## src/rtl/serial_bit_sampler.sv

```systemverilog
`default_nettype none
// ============================================================================
// Module   : serial_bit_sampler
// Purpose  : Synchronizes and debounces a data switch and a step button, then
//            samples the debounced data into a strobed serial bit stream,
//            either on a periodic tick (auto) or per button press (manual).
// Revision : 1.0 - initial release
// ============================================================================
module serial_bit_sampler #(
    parameter int TICK_DIV        = 20000000,
    parameter int DEBOUNCE_CYCLES = 250000
) (
    input  logic       clk,
    input  logic       rst_n,
    input  logic       x_raw,
    input  logic       step_raw,
    input  logic       mode,
    output logic       bit_out,
    output logic       bit_valid,
    output logic [3:0] history,
    output logic [7:0] sample_cnt,
    output logic       blinkled
);

    localparam int c_TICK_W = (TICK_DIV > 1) ? $clog2(TICK_DIV) : 1;
    localparam int c_DB_W   = $clog2(DEBOUNCE_CYCLES + 1);
    localparam logic [c_TICK_W-1:0] c_TICK_MAX = c_TICK_W'(TICK_DIV - 1);
    localparam logic [c_DB_W-1:0]   c_DB_LAST  = c_DB_W'(DEBOUNCE_CYCLES - 1);

    typedef enum logic [0:0] {
        ST_IDLE    = 1'b0,
        ST_PRESSED = 1'b1
    } state_t;

    // bit 0 = x, bit 1 = step, bit 2 = mode
    logic [2:0] w_raw;
    logic [2:0] r_sync1;
    logic [2:0] r_sync2;
    logic [1:0] w_db;       // current debounced levels (x, step)
    logic [1:0] w_db_next;  // level the debouncers hold after this edge
    logic       w_mode;
    logic       r_mode_prev;
    logic       w_mode_chg;
    logic [c_TICK_W-1:0] r_tick;
    logic       w_tick_wrap;
    state_t     r_state;
    state_t     w_state_next;
    logic       w_step_strobe;
    logic       w_strobe;

    assign w_raw = {mode, step_raw, x_raw};

    // Two-flop synchronizers for all three asynchronous inputs
    always_ff @(posedge clk or negedge rst_n) begin
        if (!rst_n) begin
            r_sync1 <= 3'b000;
            r_sync2 <= 3'b000;
        end else begin
            r_sync1 <= w_raw;
            r_sync2 <= r_sync1;
        end
    end

    generate
        for (genvar i = 0; i < 2; i++) begin : g_db
            logic              r_level;
            logic [c_DB_W-1:0] r_cnt;

            // Count consecutive disagreeing cycles; adopt the new level once the run is long enough
            always_ff @(posedge clk or negedge rst_n) begin
                if (!rst_n) begin
                    r_level <= 1'b0;
                    r_cnt   <= '0;
                end else if (r_sync2[i] == r_level) begin
                    r_cnt <= '0;
                end else if (r_cnt == c_DB_LAST) begin
                    r_level <= r_sync2[i];
                    r_cnt   <= '0;
                end else begin
                    r_cnt <= r_cnt + 1'b1;
                end
            end

            assign w_db[i]      = r_level;
            assign w_db_next[i] = ((r_sync2[i] != r_level) && (r_cnt == c_DB_LAST))
                                  ? r_sync2[i] : r_level;
        end
    endgenerate

    assign w_mode     = r_sync2[2];
    assign w_mode_chg = w_mode ^ r_mode_prev;

    // Remember last synchronized mode to detect mode changes
    always_ff @(posedge clk or negedge rst_n) begin
        if (!rst_n) begin
            r_mode_prev <= 1'b0;
        end else begin
            r_mode_prev <= w_mode;
        end
    end

    // Auto-mode tick counter; parked at zero in manual mode and on a mode change
    always_ff @(posedge clk or negedge rst_n) begin
        if (!rst_n) begin
            r_tick <= '0;
        end else if (w_mode || w_mode_chg || (r_tick == c_TICK_MAX)) begin
            r_tick <= '0;
        end else begin
            r_tick <= r_tick + 1'b1;
        end
    end

    assign w_tick_wrap = !w_mode && !w_mode_chg && (r_tick == c_TICK_MAX);

    // Step FSM state register
    always_ff @(posedge clk or negedge rst_n) begin
        if (!rst_n) begin
            r_state <= ST_IDLE;
        end else begin
            r_state <= w_state_next;
        end
    end

    // Step FSM next state: one strobe per press; mode change re-aligns to the button without a strobe
    always_comb begin
        w_state_next  = r_state;
        w_step_strobe = 1'b0;
        if (w_mode_chg) begin
            w_state_next = w_db_next[1] ? ST_PRESSED : ST_IDLE;
        end else if (w_mode) begin
            case (r_state)
                ST_IDLE: begin
                    if (w_db_next[1]) begin
                        w_state_next  = ST_PRESSED;
                        w_step_strobe = 1'b1;
                    end
                end
                ST_PRESSED: begin
                    if (!w_db_next[1]) begin
                        w_state_next = ST_IDLE;
                    end
                end
                default: w_state_next = ST_IDLE;
            endcase
        end
    end

    assign w_strobe = w_tick_wrap | w_step_strobe;

    // Output registers: capture the debounced data bit and update history/count/LED on a strobe
    always_ff @(posedge clk or negedge rst_n) begin
        if (!rst_n) begin
            bit_out    <= 1'b0;
            bit_valid  <= 1'b0;
            history    <= 4'b0000;
            sample_cnt <= 8'd0;
            blinkled   <= 1'b0;
        end else begin
            bit_valid <= w_strobe;
            if (w_strobe) begin
                bit_out    <= w_db_next[0];
                history    <= {history[2:0], w_db_next[0]};
                sample_cnt <= sample_cnt + 8'd1;
                blinkled   <= ~blinkled;
            end
        end
    end

endmodule
`default_nettype wire

```

## config.mk

```make
export PLATFORM = ihp-sg13g2
export DESIGN_NAME = serial_bit_sampler
export DESIGN_NICKNAME = d
export VERILOG_FILES = /design/src/rtl/serial_bit_sampler.sv
export SDC_FILE = /design/constraint.sdc
export NUM_CORES = 1
export LEC_CHECK = 0
export CORE_ASPECT_RATIO = 1.25
export CORE_MARGIN = 20
export CORE_UTILIZATION = 35
export DETAILED_ROUTE_END_ITERATION = 8
export DONT_BUFFER_PORTS = 1
export GPL_ROUTABILITY_DRIVEN = 0
export MAX_ROUTING_LAYER = Metal4
export SYNTH_ARGS = -nofsm -noshare
export SYNTH_HDL_FRONTEND = slang
export SYNTH_SLANG_ARGS = --single-unit
export TNS_END_PERCENT = 100
```

## constraint.sdc

```tcl
create_clock -name clk -period 3.7 [get_ports clk]
set_input_delay 0.925 -clock clk [delete_from_list [all_inputs] [get_ports clk]]
set_output_delay 0.925 -clock clk [all_outputs]
set_load 0.005 [all_outputs]
```

# Word-level counts from Yosys, hierarchy flattened

Cells that the tools add are included.

$add $sub $neg: 4
Equality and inequality tests: 7
Multiplexer cells: 13
Bitwise operators: 5
Reductions and logical operators: 11

Operator list:

| cell                  | count |
|---|---|
| $mux 18               | 4 |
| $add 18x1->18 const B | 2 |
| $eq 18x18->1 const B  | 2 |
| $add 25x1->25 const B | 1 |
| $eq 25x25->1 const B  | 1 |
| $mux 25               | 1 |
| $add 8x1->8 const B   | 1 |
| $mux 1                | 8 |
| $logic_and 1x1->1     | 4 |
| $reduce_and 2->1      | 2 |
| $not 1->1             | 3 |
| $eq 1x1->1            | 2 |
| $logic_not 1->1       | 2 |
| $logic_or 1x1->1      | 2 |
| $ne 1x1->1            | 2 |
| $reduce_bool 2->1     | 1 |
| $or 1x1->1            | 1 |
| $xor 1x1->1           | 1 |

Register bits after elaboration: 86
Bits of input ports: 5
Output and inout port bits: 15
Word-level logic and storage cells: 54

# Depth between registers and ports, before layout

Gate-level depths: netlist of the first run.

Word-level depth: 8
Gate-level depth with buffers: 7
Gate-level depth less buffers: 6

# Worst setup path before layout of the first run

OpenSTA, ideal clock, no wires.

Path type: register to register
From: register g_db[1].r_cnt[1]
To: register history[0]
Library setup time: 0.123 ns
Arrival time: 1.302 ns
Data required time: 3.577 ns
Setup slack: 2.275 ns
Cell stages (with the launch flop): 7
Buffers on the path: 1
Period minus slack after synthesis: 1.425 ns
Path through: dfrbpq_1 > and4_1 > nand4_1 > or2_2 > a221oi_1 > buf_8 > mux2_2

Word-level cells in the longest chain between the ends: 8

Ends and longest elaborated chain:

| item                   | line | source |
|---|---|---|
| from (decl)            | 67   | `logic [c_DB_W-1:0] r_cnt;` |
| from (signal assigned) | 80   | `r_cnt <= r_cnt + 1'b1;` |
| $eq 18x18->1           | 85   | `assign w_db_next[i] = ((r_sync2[i] != r_level) && (r_cnt == c_DB_LAST))` |
| $logic_and 1x1->1      | 85   |  |
| $mux 1                 | 86   | `? r_sync2[i] : r_level;` |
| $mux 1                 | 133  | `if (w_db_next[1]) begin` |
| $mux 1                 | 131  | `case (r_state)` |
| $mux 1                 | 130  | `end else if (w_mode) begin` |
| $mux 1                 | 128  | `if (w_mode_chg) begin` |
| $or 1x1->1             | 148  | `assign w_strobe = w_tick_wrap \| w_step_strobe;` |
| to (signal assigned)   | 162  | `history <= {history[2:0], w_db_next[0]};` |
| to (decl)              | 20   | `output logic [3:0] history,` |

Every way passes these cells.
A chain may end at the register's enable or synchronous reset.

# Final worst setup path of the first run

From: register g_db[1].r_cnt[2]
To: register history[3]

The elaborated chain is that of the path after synthesis.

==> results of run 1 <==
routing by layer:
metal / global-route usage, % / vias up / wire [um]
Metal3: 5.76 / 13 / 3550
Metal2: 10.6 / 1061 / 5280
Metal5: - / - / 0
Metal1: - / 1291 / -
Metal4: 0 / 0 / 36
flip-flops by register name (all words and copies together), names as in the netlist:
name	cells
r_tick	25
sample_cnt	8
r_mode_prev	1
r_sync1	3
history	4
g_db.r_cnt	36
bit_valid	1
r_sync2	3
blinkled	1
r_state	1
g_db.r_level	2
synthesized netlist by cell type:
library cell / instances
nand3_1: 17
a21o_1: 2
xnor2_1: 34
nand4_1: 11
inv_1: 17
and3_1: 2
dfrbpq_1: 85
and4_1: 6
nor2_1: 65
a221oi_1: 1
a21oi_1: 2
nor4_2: 2
xor2_1: 33
nor2b_1: 5
nand2_1: 22
mux2_2: 4
nand2b_2: 1
nor2_2: 1
and2_1: 8
or2_1: 3
nand2b_1: 5
nor3_1: 11
nand3b_1: 1
buf_2: 1
buf_8: 1
or2_2: 1
mux2_1: 3
nor4_1: 9
buf_1: 9
cell families after synthesis:
| kind of cell | share of synthesized area [%] |
|---|---|
| AO/OA/AOI/OAI | 0.827 |
| XOR/XNOR | 13.9 |
| AND/OR/NAND/NOR | 21.4 |
| flip-flops | 59.3 |
| multiplexers | 1.91 |
| buffers and inverters | 2.71 |
power by group through the flow:
stage / clock network [W] / logic (W) / registers [W]
after floorplan: 0 / 0.0000112 / 0.00127
after global placement: 0 / 0.0000137 / 0.00127
after detailed placement: 0 / 0.0000141 / 0.00127
after CTS: 0.000965 / 0.0000143 / 0.00126
after global routing: 0.000999 / 0.0000158 / 0.00126
final: 0.000948 / 0.0000139 / 0.00126
critical path: stages (launching register included):
cell,delay (ps)
dfrbpq_1,220
and4_1,210
nand4_1,190
or2_2,190
a221oi_1,400
buf_1,290
mux2_2,220
metrics by stage:
step           instance area (sq um)  power, W  std cells  setup slack [ps]  hold WS [ps]
3_5_place_dp                    6970   0.00128        358              1870           186
5_1_grt                         7780   0.00227        386              1740           203
2_1_floorplan                   7020   0.00128        362              2270           184
4_1_cts                         7780   0.00224        386              1850           194
3_3_place_gp                    6970   0.00128        358              1910           189
6_report                        7780   0.00222        386              1870           194
worst max-delay path by stage:
| stage | to | slack, ps | cells after the start | startpoint |
|---|---|---|---|---|
| after global routing | history[0]$_DFFE_PN0P_ | 1740 | 6 | g_db[1].r_cnt[0]$_DFF_PN0_ |
| after detailed placement | history[1]$_DFFE_PN0P_ | 1870 | 6 | g_db[1].r_cnt[4]$_DFF_PN0_ |
| after CTS | history[2]$_DFFE_PN0P_ | 1850 | 6 | g_db[1].r_cnt[0]$_DFF_PN0_ |
| after floorplan | history[0]$_DFFE_PN0P_ | 2270 | 6 | g_db[1].r_cnt[1]$_DFF_PN0_ |
| after global placement | history[0]$_DFFE_PN0P_ | 1910 | 6 | g_db[1].r_cnt[4]$_DFF_PN0_ |
| final | history[3]$_DFFE_PN0P_ | 1870 | 6 | g_db[1].r_cnt[2]$_DFF_PN0_ |
final cells by class:
class / instances / share of cell area [%]
Clock buffer: 17 / 9.63
Timing Repair Buffer: 7 / 0.653
Inverter: 17 / 1.19
Sequential cell: 85 / 53.5
Multi-Input combinational cell: 249 / 34.2
Clock inverter: 11 / 0.770
==> impl_summary.log, run 1 <==
INFO  metric layout_min_cycle_time = about 1800 ps
INFO  metric fmaxAchievable = approximately 550 MHz
INFO  metric rsz0062_at_grt = no
INFO  metric synth.largest_area_cell = dfrbpq_1
INFO  metric p_sw = roughly 0.00031 W
INFO  metric fraction_of_the_core_area_covered_by_cells_at_the_end_of_the_flow = between 30% and 40%
INFO  metric clk_pin_slew = roughly 30 ps
INFO  metric slew_headroom = between 80% and 90%
INFO  metric clock_latency = 290 ps
INFO  metric wl_per_cell = roughly 23 um
INFO  metric regToRegEndpoint = history[3]$_DFFE_PN0P_
INFO  metric syn_inst = about 360
INFO  metric synth.yosys.warnings = 1
INFO  metric syn_area = ~7000 sq um
INFO  metric tritoncts = built
INFO  metric dieWidth = between 150 and 200 um
INFO  metric timing_worst_setup_path_type = flop to flop
INFO  metric clockRootBuffer = buf_8
INFO  metric quantity_of_hold_fixing_buffers_added_after_cts = 0
INFO  metric vdd.ir_drop.worst = between 0.003 and 0.004 V
INFO  metric timing.critical_path.to_type = flop
INFO  metric initial_utilization = between 30% and 40%
INFO  metric post_synth.cell_area_avg = slightly below 20 sq um
INFO  metric worstHoldEndpoint = r_sync2[2]$_DFF_PN0_
INFO  metric footprint_of_the_multi_input_gates = 2660 sq um
INFO  metric p_per_area = about 290 nW/um^2
INFO  metric dieHeight = between 150 and 200 um
INFO  metric cap_violations = 0
INFO  metric grt_antenna_before_repair = 0
INFO  metric cellLeakagePower = roughly 800 nW
INFO  metric hp-start = r_sync1[2]$_DFF_PN0_
INFO  metric clockPowerShare = a little over two fifths
INFO  metric netlist.area_leader.share = between 50% and 60%
INFO  metric worst_clock_skew_on_the_final_layout = approximately 5.6 ps
INFO  metric number_of_placement_rows = a little over 40
INFO  metric post-route-period-util = around half
INFO  metric viasPerCell = roughly 6.1
INFO  metric wl = 8860 um
INFO  metric postCtsSetupRepairBufs = 0
INFO  metric antenna_left = 0
INFO  metric number_of_i_o_port_buffers = 0
INFO  metric n_antenna_cell = 0
INFO  metric worst-r2r-cell-count = 6
INFO  metric status = finished with violations
INFO  metric drc = 0
INFO  metric fin_tns_setup = 0 ps
INFO  metric vias_in_the_first_global_route = 2492
INFO  metric rrSetupSlack = ~1900 ps
INFO  metric flow.area_growth_from_synthesis = 10.9%
INFO  metric clock_sinks = 85
INFO  metric pwr-share-comb = 0.6%
INFO  metric tightestPinTransition = around 470 ps
INFO  metric drv_fanout = 1
INFO  metric nNetsFinal = around 380
INFO  metric floorplan_die_area = roughly 33000 sq um
INFO  metric cts_htree_levels = 4
INFO  metric arrival = between 2000 and 2500 ps
INFO  metric ctsResizeCount = 0
INFO  metric io-pin-count = 20
INFO  metric hold_path_class = flop to flop
INFO  metric total_core_area = about 20000 sq um
INFO  metric power_switching_share = between 10 and 15%
INFO  metric startpoint_type = flop
INFO  metric grtUsageTotal = 5.47%
INFO  metric well_tap_count = 0
INFO  metric num_vias = about 2400
INFO  metric number_of_buffers_created_by_cts = 17
INFO  metric worstPathMaxFanout = 8
INFO  metric ys_seq_elements = between 80 and 90
INFO  metric violations_in_the_final_reports = fanout limit
INFO  metric power.sequential.fraction = about 57%
INFO  metric worst_hold_path.num_cells = 0
INFO  metric timing.final.hold_violations = 0
INFO  metric dr.first_iter.drc_count = 90
INFO  metric worstReg2RegStart = g_db[1].r_cnt[2]$_DFF_PN0_
INFO  metric most_common_library_cell_in_the_layout_ignoring_fill_and_taps = dfrbpq_1
INFO  metric grt_pass1_wl = 15000 um
INFO  metric cts_max_path_buffers = 2
INFO  metric grt_max_degree = 86
INFO  metric internal_power = between 0.0015 and 0.002 W
INFO  metric netlist-cell-type-count = 29
INFO  metric dp.final_hpwl = just over 6000 um
INFO  metric yosys-top-cells-area = dfrbpq_1, xnor2_1, xor2_1, nor2_1, nand2_1
INFO  metric fill_cells = 1171
INFO  metric worst_ep_required_time = about 3900 ps
INFO  metric drive_above_1_share = 6.74%
INFO  metric setup_viol = 0
INFO  metric synth_sequential_area_ratio = 59.3%
INFO  metric ff_latch_area = approximately 4200 sq um
INFO  metric mostFrequentLayoutCells = dfrbpq_1, nor2_1, xnor2_1, xor2_1, inv_1
INFO  metric total_nets_after_synthesis = approximately 370
INFO  metric finalMaxSlewViolations = 0
INFO  metric drt-pass1-iter-count = 4
INFO  metric overflow = 0
Note: power is estimated with default switching activity, not from simulation.
==> run 2: changes to the inputs <==
clock period = 1.68 ns   (was 3.7 ns; I/O delays follow)
==> run 2 against run 1 <==
  * The flow still finishes with violations (fanout limit)
  * Die area stayed put
  * Largest cell class unchanged
  * Sequential power up 120%
  * Total power is 120% higher
  * Hold slack worse by 36 ps
  * Worst setup slack worse by 1700 ps
==> impl_summary.log, run 2 (synthesis results as in run 1) <==
INFO  metric status = finished with violations
INFO  metric violations_in_the_final_reports = fanout limit
INFO  metric cts_htree_levels = 4
INFO  metric nNetsFinal = roughly 390
INFO  metric clock_latency = between 200 and 300 ps
INFO  metric flow.area_growth_from_synthesis = 11.6%
INFO  metric grtUsageTotal = 5.48%
INFO  metric timing.final.hold_violations = 0
INFO  metric ctsResizeCount = 0
INFO  metric layout_min_cycle_time = 1560 ps
INFO  metric most_common_library_cell_in_the_layout_ignoring_fill_and_taps = dfrbpq_1
INFO  metric postCtsSetupRepairBufs = 0
INFO  metric well_tap_count = 0
INFO  metric worst-r2r-cell-count = 7
INFO  metric worst_ep_required_time = approximately 1900 ps
INFO  metric worstReg2RegStart = g_db[1].r_cnt[2]$_DFF_PN0_
INFO  metric antenna_left = 0
INFO  metric clk_pin_slew = around 30 ps
INFO  metric total_core_area = 19600 sq um
INFO  metric biggestRegsByFlops = g_db.r_cnt: 36 flops, r_tick: 25 flops, sample_cnt: 8 flops
INFO  metric n_antenna_cell = 0
INFO  metric cap_violations = 0
INFO  metric clock_sinks = 85
INFO  metric largest_register_ffs = 36
INFO  metric clockPowerShare = a little over two fifths
INFO  metric worstHoldEndpoint = r_sync1[2]$_DFF_PN0_
INFO  metric number_of_placement_rows = 41
INFO  metric rsz0062_at_grt = no
INFO  metric drt-pass1-iter-count = 4
INFO  metric startpoint_type = flop
INFO  metric setup_viol = 0
INFO  metric power_switching_share = between 10% and 20%
INFO  metric worst_hold_path.num_cells = 0
INFO  metric drc = 0
INFO  metric dieHeight = slightly below 200 um
INFO  metric io-pin-count = 20
INFO  metric vias_in_the_first_global_route = around 2500
INFO  metric grt_pass1_wl = approximately 15000 um
INFO  metric post-route-period-util = a little over 90%
INFO  metric worst_clock_skew_on_the_final_layout = between 5 and 6 ps
INFO  metric postPlaceCellArea = around 7000 sq um
INFO  metric internal_power = 0.00421 W
INFO  metric grt_max_degree = 86
INFO  metric cellLeakagePower = 778 nW
INFO  metric num_vias = approximately 2400
INFO  metric fill_cells = 1170
INFO  metric regToRegEndpoint = history[1]$_DFFE_PN0P_
INFO  metric dr.first_iter.drc_count = between 70 and 80
INFO  metric viasPerCell = 6.18
INFO  metric hp-start = mode
INFO  metric number_of_buffers_created_by_cts = 17
INFO  metric quantity_of_hold_fixing_buffers_added_after_cts = 0
INFO  metric slew_headroom = about 89%
INFO  metric timing.critical_path.to_type = flop
INFO  metric wl = just over 9000 um
INFO  metric arrival = 1740 ps
INFO  metric cts_max_path_buffers = 2
INFO  metric fin_tns_setup = 0 ps
INFO  metric drv_fanout = 1
INFO  metric drive_above_1_share = 6.91%
INFO  metric p_per_area = ~620 nW/um^2
INFO  metric fmaxAchievable = roughly 640 MHz
INFO  metric vdd.ir_drop.worst = around 0.011 V
INFO  metric mostFrequentLayoutCells = dfrbpq_1, nor2_1, xnor2_1, xor2_1, inv_1
INFO  metric overflow = 0
INFO  metric pwr-share-comb = less than 1%
INFO  metric floorplan_die_area = 33100 sq um
INFO  metric dieWidth = 167 um
INFO  metric tightestPinTransition = 280 ps
INFO  metric tritoncts = built
INFO  metric p_sw = ~0.00068 W
INFO  metric timing_worst_setup_path_type = flop to flop
INFO  metric largest_register = g_db.r_cnt
INFO  metric dp.final_hpwl = slightly above 6000 um
INFO  metric number_of_i_o_port_buffers = 0
INFO  metric stdcell_area = 7830 sq um
INFO  metric power.sequential.fraction = a little under three fifths
INFO  metric clockRootBuffer = buf_8
INFO  metric initial_utilization = 35.9%
INFO  metric rrSetupSlack = 120 ps
INFO  metric grt_antenna_before_repair = 0
INFO  metric hold_path_class = input port to flop
INFO  metric finalMaxSlewViolations = 0
INFO  metric worstPathMaxFanout = 7
INFO  metric wl_per_cell = between 20 and 25 um
run 2: worst max-delay path, cell delays in order, from the launching register on:
cell	delay, ps
dfrbpq_1	220
and4_1	220
nand4_1	150
or2_2	180
a221oi_1	190
buf_8	130
buf_1	150
mux2_2	210
run 2: layer usage:
layer	vias up	track usage, %	routed length (um)
Metal2	1088	11.2	5430
Metal1	1305	-	-
Metal4	0	0	100
Metal5	-	-	0
Metal3	25	5.29	3580
run 2: area by class of cell:
| cell class | instances | area, sq um | area share [%] |
|---|---|---|---|
| clock buffers | 17 | 749 | 9.57 |
| clock inverters | 11 | 59.9 | 0.764 |
| inverters | 17 | 92.5 | 1.18 |
| multi-input cells | 249 | 2660 | 34.0 |
| flip-flops and latches | 85 | 4160 | 53.2 |
| repair buffers | 12 | 103 | 1.32 |
run 2: worst max-delay path by stage:
stage	start	end	slack, ps	cells after the start
after global routing	g_db[1].r_cnt[0]$_DFF_PN0_	history[2]$_DFFE_PN0P_	20	7
after global placement	g_db[1].r_cnt[0]$_DFF_PN0_	history[0]$_DFFE_PN0P_	140	7
after floorplan	g_db[1].r_cnt[1]$_DFF_PN0_	history[0]$_DFFE_PN0P_	250	6
final	g_db[1].r_cnt[2]$_DFF_PN0_	history[1]$_DFFE_PN0P_	120	7
after CTS	g_db[1].r_cnt[1]$_DFF_PN0_	history[1]$_DFFE_PN0P_	110	7
after detailed placement	g_db[1].r_cnt[1]$_DFF_PN0_	history[0]$_DFFE_PN0P_	100	7
run 2: through the flow:
step                hold WS, ps  total power (W)  instances  setup WS, ps  util [%]
floorplan                   184          0.00282        362           255         -
global placement            189          0.00282        363           141      35.9
detailed placement          184          0.00283        363           104      35.9
CTS                         141          0.00494        391           109      40.0
global route                125          0.00501        391          23.3      40.0
finish                      157          0.00489        391           118      40.0
run 2: power by group through the flow:
stage	clock (W)	combinational (W)	sequential, W
global route	0.00220	0.0000363	0.00277
detailed placement	0	0.0000322	0.00279
floorplan	0	0.0000246	0.00279
finish	0.00209	0.0000318	0.00277
CTS	0.00213	0.0000324	0.00277
global placement	0	0.0000311	0.00279
==> run 3: changes to the inputs <==
GPL_ROUTABILITY_DRIVEN = unset   (was 0)
RECOVER_POWER = 100   (was unset)
==> run 3 against run 2 <==
  * The flow still finishes with violations (fanout limit)
  * Largest power group unchanged
  * Die area is the same
  * Critical endpoint unchanged
  * Flip-flop and latch count is the same
  * Routed wire length grew 0.14%
  * Highest routed layer unchanged
  * Worst setup slack gained 11 ps
  * Largest cell class unchanged
  * Register-to-register slack is essentially flat
  * First-iteration DRC count shrank 1.3%
==> impl_summary.log, run 3 (synthesis results as in run 1) <==
INFO  metric status = finished with violations
INFO  metric violations_in_the_final_reports = fanout limit
INFO  metric timing.final.hold_violations = 0
INFO  metric rsz0062_at_grt = no
INFO  metric startpoint_type = flop
INFO  metric worstPathMaxFanout = 7
INFO  metric setup_viol = 0
INFO  metric metal3_length = between 3000 and 4000 um
INFO  metric cts_htree_levels = 4
INFO  metric cp_slowest_cell = dfrbpq_1
INFO  metric hold_path_class = input port to flop
INFO  metric critical_path.startpoint = g_db[1].r_cnt[2]$_DFF_PN0_
INFO  metric clock_sinks = between 80 and 90
INFO  metric number_of_i_o_port_buffers = 0
INFO  metric initial_utilization = around 36%
INFO  metric wl = slightly above 9000 um
INFO  metric wl_metal2 = around 5400 um
INFO  metric vdd.ir_drop.worst = 0.0110 V
INFO  metric clockRootBuffer = buf_8
INFO  metric dp_worst_setup_slack = approximately 100 ps
INFO  metric quantity_of_hold_fixing_buffers_added_after_cts = 0
INFO  metric cellLeakagePower = 778 nW
INFO  metric most_common_library_cell_in_the_layout_ignoring_fill_and_taps = dfrbpq_1
INFO  metric worst_clock_skew_on_the_final_layout = about 4.6 ps
INFO  metric final_cells = around 400
INFO  metric cp_slowest_stage_delay = around 220 ps
INFO  metric arrival = between 1500 and 2000 ps
INFO  metric cap_violations = 0
INFO  metric critPathCapture = history[1]$_DFFE_PN0P_
INFO  metric drc = 0
INFO  metric dr.first_iter.drc_count = 74
INFO  metric layout_min_cycle_time = around 1600 ps
INFO  metric wl_per_cell = roughly 23 um
INFO  metric flow.area_growth_from_synthesis = 11.5%
INFO  metric slew_headroom = about nine tenths
INFO  metric grt_max_degree = 86
INFO  metric total_core_area = 19600 sq um
INFO  metric finalMaxSlewViolations = 0
INFO  metric fill_cells = 1171
INFO  metric number_of_placement_rows = 41
INFO  metric worst_ep_required_time = roughly 1900 ps
INFO  metric timing_worst_setup_path_type = flop to flop
INFO  metric tritoncts = built
INFO  metric floorplan_die_area = around 33000 sq um
INFO  metric vias_in_the_first_global_route = approximately 2500
INFO  metric post-route-period-util = around 92%
INFO  metric globalplace.congestion = about 0.6
INFO  metric drv_fanout = 1
INFO  metric fmaxAchievable = ~640 MHz
INFO  metric viasPerCell = just over 6
INFO  metric overflow = 0
INFO  metric grt_pass1_wl = 15200 um
INFO  metric drive_above_1_share = under 10%
INFO  metric dp_cells = roughly 360
INFO  metric io-pin-count = 20
INFO  metric p_per_area = roughly 630 nW/um^2
INFO  metric n_antenna_cell = 0
INFO  metric well_tap_count = 0
INFO  metric clock_latency = approximately 290 ps
INFO  metric regToRegEndpoint = history[1]$_DFFE_PN0P_
INFO  metric crit_path_cell_trace = and4_1 > nand4_1 > or2_2 > a221oi_1 > buf_8 > buf_1 > mux2_2
INFO  metric antenna_left = 0
INFO  metric dieWidth = 167 um
INFO  metric rrSetupSlack = 130 ps
INFO  metric tightestPinTransition = 280 ps
INFO  metric timing.critical_path.to_type = flop
INFO  metric cts_max_path_buffers = 2
INFO  metric clk_pin_slew = roughly 30 ps
INFO  metric mostFrequentLayoutCells = dfrbpq_1, nor2_1, xnor2_1, xor2_1, inv_1
INFO  metric detailroute.wirelength.metal4 = ~100 um
INFO  metric largest_register_ffs = 36
INFO  metric largest_register = g_db.r_cnt
INFO  metric setup_slack = approximately 130 ps
INFO  metric drt-pass1-iter-count = 4
INFO  metric power_total = between 0.004 and 0.005 W
INFO  metric biggestRegsByFlops = g_db.r_cnt: 36 flops, r_tick: 25 flops, sample_cnt: 8 flops
INFO  metric ctsResizeCount = 0
INFO  metric number_of_buffers_created_by_cts = 17
INFO  metric worst_slack_on_hold_paths = about 160 ps
INFO  metric postCtsSetupRepairBufs = 0
INFO  metric worst-r2r-cell-count = 7
INFO  metric dieHeight = 198 um
INFO  metric fin_tns_setup = 0 ps
INFO  metric grtUsageTotal = under 10%
INFO  metric num_vias = 2419
INFO  metric worstReg2RegStart = g_db[1].r_cnt[2]$_DFF_PN0_
INFO  metric nNetsFinal = 387
INFO  metric dp.final_hpwl = 6160 um
INFO  metric grt_antenna_before_repair = 0
-- run 3: layer usage --
| layer | up-vias | GRT usage (%) | part of all wire (%) |
|---|---|---|---|
| Metal2 | 1089 | 11.2 | 60 |
| Metal4 | 0 | 0 | 1.1 |
| Metal3 | 25 | 5.29 | 39 |
| Metal1 | 1305 | - | - |
| Metal5 | - | - | 0 |
-- run 3: layout make-up --
class / instances / area [sq um] / share of cell area (%)
clock buffer: 17 / 749 / 9.58
inverter: 17 / 92.5 / 1.18
sequential: 85 / 4160 / 53.2
timing repair buffer: 12 / 103 / 1.32
multi-input combinational: 249 / 2650 / 33.9
clock inverter: 11 / 59.9 / 0.765
-- run 3: critical path: cells and delay by family, from the launching register on --
kind	cells	cell delay, ps
AND/OR/NAND/NOR	3	550
buffers and inverters	2	270
flip-flops	1	220
multiplexers	1	200
AO/OA/AOI/OAI	1	190
-- run 3: through the flow --
step / area [sq um] / utilization (%)
6_report: 7820 / 40.0
5_1_grt: 7820 / 40.0
4_1_cts: 7830 / 40.0
3_5_place_dp: 7020 / 35.9
3_3_place_gp: 7020 / 35.9
2_1_floorplan: 7020 / -
-- run 3: worst min-delay path by stage --
stage,startpoint,to,slack [ps],cells past startpoint
2_1_floorplan,r_sync1[0]$_DFF_PN0_,r_sync2[0]$_DFF_PN0_,180,0
3_3_place_gp,r_sync1[2]$_DFF_PN0_,r_sync2[2]$_DFF_PN0_,190,0
3_5_place_dp,r_sync1[2]$_DFF_PN0_,r_sync2[2]$_DFF_PN0_,180,0
4_1_cts,mode,r_sync1[2]$_DFF_PN0_,140,0
5_1_grt,mode,r_sync1[2]$_DFF_PN0_,130,0
6_report,mode,r_sync1[2]$_DFF_PN0_,160,0
-- run 3: power breakdown --
group	internal, W	total [W]	switching, W
Sequential	0.00276	0.00277	0.0000119
Clock	0.00144	0.00209	0.000650
Combinational	0.0000123	0.0000316	0.0000193
